$ cat src/rtl/alu_ctrl_pkg.sv
// alu_ctrl_pkg: shared constants for the sequenced ALU control unit.
// Holds the alu_op operation classes, the R-type funct codes, the 4-bit
// ALU control codes and the sequencer state encoding.
package alu_ctrl_pkg;

    // Operation classes driven by the main control unit
    localparam logic [2:0] OP_ADD   = 3'b000;
    localparam logic [2:0] OP_SUB   = 3'b001;
    localparam logic [2:0] OP_RTYPE = 3'b010;
    localparam logic [2:0] OP_BNE   = 3'b011;
    localparam logic [2:0] OP_BGT   = 3'b100;
    localparam logic [2:0] OP_BLT   = 3'b101;

    // R-type function field values recognised when alu_op selects R-type
    localparam logic [5:0] FN_DIV = 6'b100000;
    localparam logic [5:0] FN_MUL = 6'b000001;
    localparam logic [5:0] FN_SUB = 6'b000010;
    localparam logic [5:0] FN_ADD = 6'b000011;
    localparam logic [5:0] FN_OR  = 6'b000100;
    localparam logic [5:0] FN_AND = 6'b000101;

    // ALU control codes presented to the ALU / multiply-divide unit
    localparam logic [3:0] ALU_DIV     = 4'b0000;
    localparam logic [3:0] ALU_MUL     = 4'b0001;
    localparam logic [3:0] ALU_SUB     = 4'b0010;
    localparam logic [3:0] ALU_ADD     = 4'b0011;
    localparam logic [3:0] ALU_OR      = 4'b0100;
    localparam logic [3:0] ALU_AND     = 4'b0101;
    localparam logic [3:0] ALU_BNE     = 4'b0110;
    localparam logic [3:0] ALU_BGT     = 4'b0111;
    localparam logic [3:0] ALU_BLT     = 4'b1000;
    localparam logic [3:0] ALU_ILLEGAL = 4'b1111;

    // Sequencer states: idle, or counting down a multiply / divide
    typedef enum logic [1:0] {
        ST_IDLE    = 2'd0,
        ST_MUL_RUN = 2'd1,
        ST_DIV_RUN = 2'd2
    } state_t;

endpackage

$ cat src/rtl/alu_ctrl_decode.sv
// alu_ctrl_decode: purely combinational decode of alu_op/funct into the
// 4-bit ALU control code plus multi-cycle and illegal classification.
// Divide support is enabled by defining ALU_CTRL_DIV_EN; without it the
// divide funct decodes as illegal and is_div is never raised.
module alu_ctrl_decode
    import alu_ctrl_pkg::*;
(
    input  logic [2:0] alu_op,
    input  logic [5:0] funct,
    output logic [3:0] code,
    output logic       is_mul,
    output logic       is_div,
    output logic       is_illegal
);

    // Map the operation class (and funct for R-type) to a control code
    always_comb begin
        code   = ALU_ILLEGAL;
        is_mul = 1'b0;
        is_div = 1'b0;
        case (alu_op)
            OP_ADD:   code = ALU_ADD;
            OP_SUB:   code = ALU_SUB;
            OP_BNE:   code = ALU_BNE;
            OP_BGT:   code = ALU_BGT;
            OP_BLT:   code = ALU_BLT;
            OP_RTYPE: begin
                case (funct)
                    FN_DIV: begin
`ifdef ALU_CTRL_DIV_EN
                        code   = ALU_DIV;
                        is_div = 1'b1;
`else
                        code   = ALU_ILLEGAL;
`endif
                    end
                    FN_MUL: begin
                        code   = ALU_MUL;
                        is_mul = 1'b1;
                    end
                    FN_SUB:  code = ALU_SUB;
                    FN_ADD:  code = ALU_ADD;
                    FN_OR:   code = ALU_OR;
                    FN_AND:  code = ALU_AND;
                    default: code = ALU_ILLEGAL;
                endcase
            end
            default: code = ALU_ILLEGAL;
        endcase
        is_illegal = (code == ALU_ILLEGAL);
    end

endmodule

$ cat src/rtl/alu_ctrl_seq.sv
// alu_ctrl_seq: sequenced ALU control unit. Registers the decoded ALU
// control code with one cycle of latency and, for multiply/divide, holds
// busy high for MUL_CYCLES / DIV_CYCLES cycles so the pipeline stalls.
// Divide support is enabled by defining ALU_CTRL_DIV_EN.
module alu_ctrl_seq
    import alu_ctrl_pkg::*;
#(
    parameter int MUL_CYCLES = 4,
    parameter int DIV_CYCLES = 8
) (
    input  logic       clk,
    input  logic       rst_n,
    input  logic       op_valid,
    input  logic [2:0] alu_op,
    input  logic [5:0] funct,
    input  logic       flush,
    output logic       op_ready,
    output logic [3:0] alu_control,
    output logic       ctrl_valid,
    output logic       busy,
    output logic       multi_done,
    output logic       illegal
);

`ifdef ALU_CTRL_DIV_EN
    localparam int CNT_SPAN = (MUL_CYCLES > DIV_CYCLES) ? MUL_CYCLES : DIV_CYCLES;
`else
    localparam int CNT_SPAN = MUL_CYCLES;
`endif
    localparam int CNT_W = $clog2(CNT_SPAN + 1);

    localparam logic [CNT_W-1:0] MUL_LOAD = CNT_W'(MUL_CYCLES - 1);
    // Without divide support the decoder never raises is_div, so this load
    // value is unreachable even if it does not fit the narrower counter.
    localparam logic [CNT_W-1:0] DIV_LOAD = CNT_W'(DIV_CYCLES - 1);

    state_t           state_q, state_d;
    logic [CNT_W-1:0] cnt_q, cnt_d;
    logic [3:0]       ctrl_q, ctrl_d;
    logic             ctrl_valid_q, ctrl_valid_d;
    logic             illegal_q, illegal_d;

    logic [3:0] dec_code;
    logic       dec_is_mul;
    logic       dec_is_div;
    logic       dec_is_illegal;
    logic       accept;

    alu_ctrl_decode u_decode (
        .alu_op     (alu_op),
        .funct      (funct),
        .code       (dec_code),
        .is_mul     (dec_is_mul),
        .is_div     (dec_is_div),
        .is_illegal (dec_is_illegal)
    );

    assign busy        = (state_q != ST_IDLE);
    assign op_ready    = ~busy & ~flush;
    assign accept      = op_valid & op_ready;
    // A flushed op must not report completion, even on its last cycle
    assign multi_done  = busy & (cnt_q == '0) & ~flush;
    assign alu_control = ctrl_q;
    assign ctrl_valid  = ctrl_valid_q;
    assign illegal     = illegal_q;

    // Next-state, countdown and output-register load logic
    always_comb begin
        state_d      = state_q;
        cnt_d        = cnt_q;
        ctrl_d       = ctrl_q;
        ctrl_valid_d = 1'b0;
        illegal_d    = 1'b0;
        if (flush) begin
            state_d = ST_IDLE;
            cnt_d   = '0;
        end else begin
            case (state_q)
                ST_IDLE: begin
                    if (accept) begin
                        ctrl_d       = dec_code;
                        ctrl_valid_d = 1'b1;
                        illegal_d    = dec_is_illegal;
                        if (dec_is_mul) begin
                            state_d = ST_MUL_RUN;
                            cnt_d   = MUL_LOAD;
                        end else if (dec_is_div) begin
                            state_d = ST_DIV_RUN;
                            cnt_d   = DIV_LOAD;
                        end
                    end
                end
                ST_MUL_RUN, ST_DIV_RUN: begin
                    if (cnt_q == '0) begin
                        state_d = ST_IDLE;
                    end else begin
                        cnt_d = cnt_q - CNT_W'(1);
                    end
                end
                default: begin
                    state_d = ST_IDLE;
                    cnt_d   = '0;
                end
            endcase
        end
    end

    // State, counter and output registers with synchronous active-low reset
    always_ff @(posedge clk) begin
        if (!rst_n) begin
            state_q      <= ST_IDLE;
            cnt_q        <= '0;
            ctrl_q       <= ALU_ILLEGAL;
            ctrl_valid_q <= 1'b0;
            illegal_q    <= 1'b0;
        end else begin
            state_q      <= state_d;
            cnt_q        <= cnt_d;
            ctrl_q       <= ctrl_d;
            ctrl_valid_q <= ctrl_valid_d;
            illegal_q    <= illegal_d;
        end
    end

endmodule
$ cat config.mk
export PLATFORM = ihp-sg13g2
export DESIGN_NAME = alu_ctrl_seq
export DESIGN_NICKNAME = d
export VERILOG_FILES = /design/src/rtl/alu_ctrl_pkg.sv /design/src/rtl/alu_ctrl_decode.sv /design/src/rtl/alu_ctrl_seq.sv
export SDC_FILE = /design/constraint.sdc
export NUM_CORES = 1
export LEC_CHECK = 0
export BUFFER_PORTS_ARGS = -buffer_cell sg13g2_buf_2
export CORE_AREA = 20 20 85 88
export CTS_CLUSTER_DIAMETER = 40
export DETAILED_ROUTE_END_ITERATION = 10
export DIE_AREA = 0 0 105 108
export PLACE_DENSITY_LB_ADDON = 0.3
export SYNTH_ARGS = -nofsm -noshare
export SYNTH_HDL_FRONTEND = slang
export SYNTH_SLANG_ARGS = --single-unit
$ cat constraint.sdc
create_clock -name clk -period 2.1 [get_ports clk]
set_input_delay 0.21 -clock clk [delete_from_list [all_inputs] [get_ports clk]]
set_output_delay 0.21 -clock clk [all_outputs]
set_load 0.1 [all_outputs]
==> After elaboration in Yosys (flattened, before gate mapping) <==
Index checks and enable logic that the tools add are counted.
{ "classes": {"addsub": 1, "n_eq_ne": 17, "mux": 13, "n_bitwise": 9, "n_reduce_logical": 11} }
{ "op_table": {"columns": ["op", "n"], "rows": [
  ["one-hot mux 4 bit (6 select lines)", 1],
  ["one-hot mux 4 bit (5 select lines)", 1],
  ["== test 6 x 2 -> 1 bit, second input constant", 2],
  ["== test 6 x 3 -> 1 bit, second input constant", 2],
  ["two-way mux 3 bit", 3],
  ["AND reduction 3 bit", 3],
  ["!= test 2 bit, second input constant", 4],
  ["== test 3 x 2 -> 1 bit, second input constant", 2],
  ["== test 3 bit, second input constant", 2],
  ["== test 6 x 1 -> 1 bit, second input constant", 1],
  ["zero test 3 bit", 2],
  ["two-way mux 2 bit", 3],
  ["one-hot mux 3 bit (2 select lines)", 1],
  ["NOT 1 bit", 5],
  ["bitwise AND 1 bit", 4],
  ["== test 4 bit, second input constant", 1],
  ["one-hot mux 2 bit (2 select lines)", 1],
  ["OR reduction 2 bit", 2],
  ["OR reduction 4 bit", 1],
  ["== test 3 x 1 -> 1 bit, second input constant", 1],
  ["two-way mux 1 bit", 3],
  ["OR reduction 3 bit", 1],
  ["subtractor 3 x 1 -> 3 bit, second input constant", 1],
  ["== test 2 x 1 -> 1 bit, second input constant", 1],
  ["other kinds (3)", 3]
]} }
{ "totals": {"reg_bits": 11, "elab_cells": 56} }

==> Logic depth before layout (Yosys ltp) <==
Gate-level depths: netlist (run 1).
{ "logic_depth": {"ltp_word": 6, "depth_mapped": 4, "ltp_nobuf": 4} }

==> Modules after synthesis <==
A second synthesis (run 1) with hierarchy kept.
{ "unflattened": {"cells_unflattened": 94, "hier_area_um2": 1342.5} }
{ "by_module_without_submodules": {"columns": ["mod", "n_inst", "cells_per_inst", "area_each_um2"], "rows": [
  ["alu_ctrl_seq", 1, 67, 1057.7],
  ["alu_ctrl_decode", 1, 27, 284.8]
]} }

==> Least setup slack after synthesis (run 1) <==
Ideal clock, no wire load.
{ "synth_path": {"path_type": "reg-to-output", "startpoint": "register state_q[0]", "endpoint": "output port multi_done", "t_arrival_ns": 1.567, "path_slack_ns": 0.323, "path_stages_with_launch": 3, "path_buffers": 0, "cell_sequence": "dfrbpq_1 > nand2_1 > nor3_1"} }
{ "synth_between": {"elab_chain_len": 3} }
{ "synth_rtl": {"columns": ["element", "line_no", "source"], "rows": [
  ["start, declared", "alu_ctrl_seq.sv:37", "state_t state_q, state_d;"],
  ["start signal, assigned", "alu_ctrl_seq.sv:117", "state_q <= state_d;"],
  ["nonzero test 2 bit", "alu_ctrl_seq.sv:58", "assign busy = (state_q != ST_IDLE);"],
  ["bitwise AND 1 bit (2 in series)", "alu_ctrl_seq.sv:62", "assign multi_done = busy & (cnt_q == '0) & ~flush;"],
  ["end, declared", "alu_ctrl_seq.sv:21", "output logic multi_done,"]
]} }
No other way between the ends.

==> Worst setup path in the final report (run 1) <==
{ "layout_path": {"startpoint": "register cnt_q[1]", "endpoint": "output port multi_done"} }
{ "layout_between": {"elab_chain_len": 3} }
{ "layout_rtl": {"columns": ["element", "line_no", "source"], "rows": [
  ["start, declared", "alu_ctrl_seq.sv:38", "logic [CNT_W-1:0] cnt_q, cnt_d;"],
  ["start signal, assigned", "alu_ctrl_seq.sv:118", "cnt_q <= cnt_d;"],
  ["zero test 3 bit", "alu_ctrl_seq.sv:62", null],
  ["bitwise AND 1 bit (2 in series)", "alu_ctrl_seq.sv:62", null]
]} }
No other way between the ends.

==> results.cfg, run 1 <==
[logic_synthesis]
synth_cell_types = 24
ys_warn_count = 1
synth_top_area_cell = dfrbpq_1
synth_top_area_share_pct = 48.1
yosysSeqAreaShare_pct = 48.1
syn_area_per_cell_sq_um = 15.7
synth.top_cells.by_area = dfrbpq_1, a221oi_1, nor3_1, nand2_1, nor2_1
syn_area_sq_mm = 0.00102
postSynthCellCount = 65
ys_ff_latch = 10

[place]
port_buffers = 21
dpl_cell_area_sq_mm = 0.00127
dpl_worst_slack_ps = 1010
gp_congestion = 0.546
dp_hpwl_um = 1800

[min_path]
whs_endpoint = state_q[0]
whs_path_depth = 3
hp-class = input port to flip-flop
min_from = rst_n

[cells_and_area]
drive_above_1_share_pct = 27.6
seqCellArea_sq_um = 490
layout_common_cells = buf_2, dfrbpq_1, tiehi, nand2_1, inv_1
final_area_sq_mm = 0.00130
diodes = 0
multi_input_area_sq_um = 488
final_common_cell = buf_2
final_nets = 113
synthToLayoutAreaGrowth_pct = 27.8
n_fill_cell = 306

[power]
powerDensity_mw_per_mm2 = 288
combPwrFrac_pct = 14.7
internal_power_uw = 297
ir_drop_uv = 637
pwr-share-clk_pct = 17.5
switching_share_pct = 20.6
leakage_nw = 178
seqPwrFrac_pct = 67.8
p_sw_uw = 77.3

[routing]
wl_um = 2160
vias_per_cell = 5.47
drc = 0
wl_per_cell_um = 22.1
dr.pass1.iters = 3
postRouteAntennaNets = 0
routed-via-count = 536
first_iter_violations = 19

[cts]
htree_num_levels = 1
clockBufferDepth = 2
numCtsBuffers = 3
cts_tree = built
cts.sinks = 10
ctsHoldBuffers = 0
postCtsSetupBuffers = 0
clkTransAtPathRegs_ps = 60
cts_resized = 0
root_buffer = buf_2
clk-insertion-delay-late_ps = 160

[critical_path]
slowest_delay_ps = 240
cp_max_fo = 4
r2r-start = state_q[0]
ff2ff_path_depth = 4
crit_slowest_cell = buf_2
start_kind = flip-flop
cp_num_buf_inv = 1
path_cells = nor2_1, nand2_1, nor3_1, buf_2
reg2reg_slack_ps = 1080
required_ps = 1890
crit_family = simple AND/OR/NAND/NOR gates
cp-startpoint = cnt_q[1]
r2r-end = cnt_q[1]
critPathCaptureType = output pin
arrival_ps = 860
worstSetupPathType = flip-flop to output pin

[timing]
tns_ps = 0
hold_viol = 0
skew_ps = 2.58
maxSlewHeadroom_pct = 90.7
fin_crit_sh_pct = 51.1
worst_pin_slew_ps = 232
finalSetupViolations = 0
setup_slack_ps = 1030
drv_fanout = 0
rsz0062_at_grt = no
slew_viol_final = 0
layout_min_cycle_time_ps = 1070
fmax_mhz = 932

[floorplanning]
ios = 22
n_tap_cell = 0
core.rowCount = 17
initial_utilization_pct = 24.4
dieArea_sq_mm = 0.0113
core_area_sq_mm = 0.00416
dieHeight_um = 108
fp.dieW_um = 105

[flow_run]
maxCapViolCount = 0

[global_routing]
grt_overflow = 0
grt_pass1_vias = 587
antenna_found_initial = 0
grt.total_usage_pct = 2.85
grt_pass1_wl_um = 3460
grt_max_degree = 8

[outcome]
status = completed
[logic make-up (layout without fill, tap and decap cells)]
group	count (synthesis)	in the layout	share of synthesized area, %
AOI/OAI and AO/OA	11	11	12.3
xor gates and xnor gates	2	2	2.85
buffers and inverters	6	30	3.21
DFF	10	10	48.1
other	1	10	0.713
and+or+nand+nor	35	35	32.8
[sequential cells by signal (all words and copies together), names as in the netlist]
name	flops
state_q	1
illegal	1
cnt_q	3
alu_control	4
ctrl_valid	1
[tightest hold or removal path, delay by kind of cell]
kind                   cells  cell delay, ps
buffers and inverters      1              70
AND/OR/NAND/NOR            1              70
AO/OA/AOI/OAI              1              40
[per-stage QoR]
step / util (%) / power [mW] / cells / hold slack [ps]
4_1_cts: 31.2 / 0.379 / 98 / 255
2_1_floorplan: - / 0.293 / 74 / 287
6_report: 31.2 / 0.375 / 98 / 261
5_1_grt: 31.2 / 0.391 / 98 / 255
3_3_place_gp: 30.6 / 0.313 / 95 / 313
3_5_place_dp: 30.6 / 0.313 / 95 / 312
[power groups by stage]
stage	combinational, mW	clock, mW	sequential [mW]
detailed placement	0.0550	0	0.258
finish	0.0551	0.0655	0.254
CTS	0.0552	0.0699	0.254
global placement	0.0547	0	0.258
global route	0.0592	0.0778	0.254
floorplan	0.0186	0	0.274
[layout make-up]
cell class                      instances  area share [%]
Timing Repair Buffer                   21            14.6
Clock buffer                            3            2.09
Sequential cell                        10            37.7
Tie cell                               10            5.58
Inverter                                6            2.51
Multi-Input combinational cell         48            37.5
[how the worst max path moves through the flow]
stage / cells past startpoint / slack [ps] / end
finish: 4 / 1030 / multi_done
global route: 4 / 950 / multi_done
CTS: 4 / 1010 / multi_done
detailed placement: 4 / 1010 / cnt_q[1]
global placement: 4 / 1070 / cnt_q[1]
floorplan: 2 / 320 / multi_done
[cell usage after synthesis, drive strengths merged]
master	instances
dfrbpq	10
or2	1
nand3	3
nand2	6
nor2	6
or3	1
inv	6
and4	1
o21ai	2
tiehi	1
nand3b	1
nand4	2
xor2	1
a221oi	4
a21oi	3
nor3	5
and2	1
nor2b	3
nand2b	2
xnor2	1
nor4	3
a22oi	2
[metal layers]
metal	wire, um	vias up	global-route usage [%]
Metal1	-	299	-
Metal4	8	0	0
Metal5	0	-	0
Metal3	1090	4	4.95
Metal2	1060	233	6.58
Power figures use the tool's default switching activity.
==> run 2, diff against run 1 <==
Clock period 2.1 ns to 1.05 ns, I/O delays scaled along.
==> results.cfg, run 2 (same netlist as run 1, synthesis figures left out) <==
[cts]
cts_resized = 0
ctsHoldBuffers = 0
numCtsBuffers = 3
root_buffer = buf_2
cts.sinks = 10
clkTransAtPathRegs_ps = 60
htree_num_levels = 1
cts_tree = built
clk-insertion-delay-late_ps = 160
postCtsSetupBuffers = 0
clockBufferDepth = 2

[cells_and_area]
drive_above_1_share_pct = 29.3
largest_reg_flops = 4
final_area_sq_mm = 0.00132
layout_common_cells = buf_2, tiehi, dfrbpq_1, nand2_1, inv_1
n_fill_cell = 295
final_nets = 113
final_common_cell = buf_2
diodes = 0
synthToLayoutAreaGrowth_pct = 29.4

[critical_path]
required_ps = 940
cp_num_buf_inv = 1
start_kind = flip-flop
critPathCaptureType = output pin
slowest_delay_ps = 230
cp_max_fo = 5
path_cells = nor2_1, nand2_1, nor3_2, buf_2
crit_slowest_cell = dfrbpq_1
worstSetupPathType = flip-flop to output pin
arrival_ps = 850
crit_family = simple AND/OR/NAND/NOR gates

[power]
powerDensity_mw_per_mm2 = 577
leakage_nw = 179
ir_drop_uv = 1160

[timing]
timing.hold.ws_ps = 168
fmax_mhz = 1050
fin_crit_sh_pct = 90.7
rsz0062_at_grt = no
setup_slack_ps = 98.1
layout_min_cycle_time_ps = 952
finalSetupViolations = 0
worst_pin_slew_ps = 218
hold_viol = 0
maxSlewHeadroom_pct = 91.3
drv_fanout = 0
slew_viol_final = 0
skew_ps = 9.00

[routing]
first_iter_violations = 22
vias_per_cell = 5.34
dr.pass1.iters = 4
wl_um = 2070
postRouteAntennaNets = 0
wl_metal3_um = 985
drc = 0
wl_metal4_um = 5
routed-via-count = 529
metal2_length_um = 1080
wl_per_cell_um = 20.9

[global_routing]
antenna_found_initial = 0
grt_pass1_vias = 548
grt.total_usage_pct = 2.52
grt_pass1_wl_um = 3150
grt_max_degree = 8
grt_overflow = 0

[place]
gp_congestion = 0.493
dp_hpwl_um = 1770
port_buffers = 21
dpl_cell_area_sq_mm = 0.00128
dpl_worst_slack_ps = 106

[floorplanning]
fp.dieW_um = 105
n_tap_cell = 0
ios = 22
core.rowCount = 17
core_area_sq_mm = 0.00416
initial_utilization_pct = 24.4
dieHeight_um = 108
dieArea_sq_mm = 0.0113

[outcome]
status = completed

[flow_run]
maxCapViolCount = 0

[min_path]
hp-class = input port to flip-flop
[run 2: area by class of cell]
| class | instances | area, sq um | share of cell area [%] |
|---|---|---|---|
| inverter | 6 | 32.7 | 2.48 |
| timing repair buffer | 21 | 191 | 14.5 |
| clock buffer | 4 | 34.5 | 2.62 |
| sequential | 10 | 492 | 37.3 |
| tie | 10 | 72.6 | 5.51 |
| multi-input combinational | 48 | 495 | 37.6 |
[run 2: per-layer routing]
layer   GRT usage (%)  vias to the layer above  share of wire, %
Metal5              0                        -                 0
Metal3           4.24                        2                48
Metal1              -                      298                 -
Metal2           6.00                      229                52
Metal4              0                        0              0.24
[run 2: path summary, 6_finish.rpt]
kind,end,slack [ps],from,depth (start not counted)
setup / recovery,multi_done,100,cnt_q[0],4
setup reg to reg,cnt_q[0],140,state_q[0],4
hold / removal,illegal,170,op_valid,3
hold reg to reg,cnt_q[1],330,state_q[0],1
[run 2: per-stage QoR]
stage / util [%] / std cells / power (mW) / TNS [ps]
final: 31.6 / 99 / 0.760 / 0
after global routing: 31.6 / 99 / 0.781 / 0
after CTS: 31.6 / 99 / 0.764 / 0
after detailed placement: 30.8 / 95 / 0.627 / 0
after global placement: 30.8 / 95 / 0.626 / 0
after floorplan: - / 74 / 0.586 / -1910
[run 2: worst register-to-register path, delay by kind of cell, from the launching register on]
family	cells	stage delay, ps
flops	1	220
compound gates	1	160
simple gates	3	400
[run 2: power by group]
group / switching, mW / total, mW / internal [mW]
logic: 0.0779 / 0.110 / 0.0321
registers: 0.00229 / 0.509 / 0.506
clock network: 0.0741 / 0.142 / 0.0673
total: 0.154 / 0.760 / 0.606
==> run 3, diff against run 2 <==
Settings changed: CELL_PAD_IN_SITES_DETAIL_PLACEMENT set to 1, CELL_PAD_IN_SITES_GLOBAL_PLACEMENT set to 1.
==> results.cfg, run 3 (same netlist as run 1, synthesis figures left out) <==
[cts]
cts_tree = built
cts.sinks = 10
postCtsSetupBuffers = 0
ctsHoldBuffers = 0
cts_resized = 0
numCtsBuffers = 3
clkTransAtPathRegs_ps = 60
clk-insertion-delay-late_ps = 170
clockBufferDepth = 2
root_buffer = buf_2
htree_num_levels = 1

[cells_and_area]
seqCellArea_sq_um = 492
layout_common_cells = buf_2, tiehi, dfrbpq_1, nand2_1, inv_1
multi_input_area_sq_um = 495
fin_util_pct = 31.8
n_fill_cell = 321
drive_above_1_share_pct = 29.3
final_area_sq_mm = 0.00132
final_common_cell = buf_2
diodes = 0
final_nets = 113
largest_reg_flops = 4
synthToLayoutAreaGrowth_pct = 29.9

[place]
dpl_worst_slack_ps = 48.0
gp_congestion = 0.516
port_buffers = 21
dpl_cell_area_sq_mm = 0.00128
dp_hpwl_um = 1940

[global_routing]
grt_pass1_vias = 592
grt_overflow = 0
antenna_found_initial = 0
grt_max_degree = 8
grt.total_usage_pct = 2.95
grt_pass1_wl_um = 3630

[floorplanning]
dieHeight_um = 108
fp.dieW_um = 105
core_area_sq_mm = 0.00416
dieArea_sq_mm = 0.0113
core.rowCount = 17
ios = 22
n_tap_cell = 0
initial_utilization_pct = 24.4

[power]
ir_drop_uv = 1140
powerDensity_mw_per_mm2 = 582
leakage_nw = 171
power_uw = 770

[min_path]
hp-class = input port to flip-flop
min_from = op_valid
whs_path_depth = 3
whs_endpoint = illegal

[critical_path]
cp_num_buf_inv = 0
required_ps = 1070
arrival_ps = 980
reg2reg_slack_ps = 90
crit_family = simple AND/OR/NAND/NOR gates
critPathCaptureType = flip-flop
slowest_delay_ps = 220
r2r-end = cnt_q[1]
r2r-start = state_q[0]
crit_slowest_cell = dfrbpq_2
ff2ff_path_depth = 4
path_cells = nor2_2, and2_1, nand4_1, a221oi_1
cp_max_fo = 6
worstSetupPathType = flip-flop to flip-flop
start_kind = flip-flop

[timing]
slew_viol_final = 0
fmax_mhz = 1040
layout_min_cycle_time_ps = 960
fin_crit_sh_pct = 91.5
finalSetupViolations = 0
skew_ps = 7.09
hold_viol = 0
timing.hold.ws_ps = 164
maxSlewHeadroom_pct = 91.0
worst_pin_slew_ps = 224
rsz0062_at_grt = no
setup_slack_ps = 89.5
drv_fanout = 0

[routing]
postRouteAntennaNets = 0
routed-via-count = 544
vias_per_cell = 5.49
drc = 0
wl_per_cell_um = 23.4
wl_um = 2310
first_iter_violations = 21
dr.pass1.iters = 4

[flow_run]
maxCapViolCount = 0

[outcome]
status = completed
## run 3: final cells by class
class | instances | share of cell area (%)
multi-input combinational | 48 | 37.4
sequential | 10 | 37.2
timing repair buffer | 21 | 14.8
tie | 10 | 5.49
clock buffer | 4 | 2.61
inverter | 6 | 2.47
## run 3: power breakdown
group | internal (mW) | switching, mW
clock | 0.0675 | 0.0821
sequential | 0.506 | 0.00214
combinational | 0.0321 | 0.0797
total | 0.606 | 0.164
## run 3: worst max path at each step
stage	from	endpoint	slack (ps)	cells after the start
floorplan	state_q[0]	cnt_q[0]	-290	4
global placement	funct[3]	cnt_q[1]	100	4
detailed placement	funct[3]	cnt_q[1]	50	4
CTS	cnt_q[0]	multi_done	60	4
global route	state_q[0]	cnt_q[0]	10	4
finish	state_q[0]	cnt_q[1]	90	4
## run 3: worst min-delay path, cell delays in order
cell     delay [ps]
buf_2            70
nand3_1          80
nor3_1           50
## run 3: metrics by stage
step / setup TNS (ps) / cells
2_1_floorplan: -1910 / 74
3_5_place_dp: 0 / 95
5_1_grt: 0 / 99
3_3_place_gp: 0 / 95
6_report: 0 / 99
4_1_cts: 0 / 99
## run 3: layer usage
| metal | global-route usage [%] | up-vias | part of all wire (%) | wire length (um) |
|---|---|---|---|---|
| Metal1 | - | 300 | - | - |
| Metal2 | 7.16 | 242 | 52 | 1200 |
| Metal3 | 4.89 | 2 | 48 | 1110 |
| Metal4 | 0 | 0 | 0.13 | 3 |
| Metal5 | 0 | - | 0 | 0 |
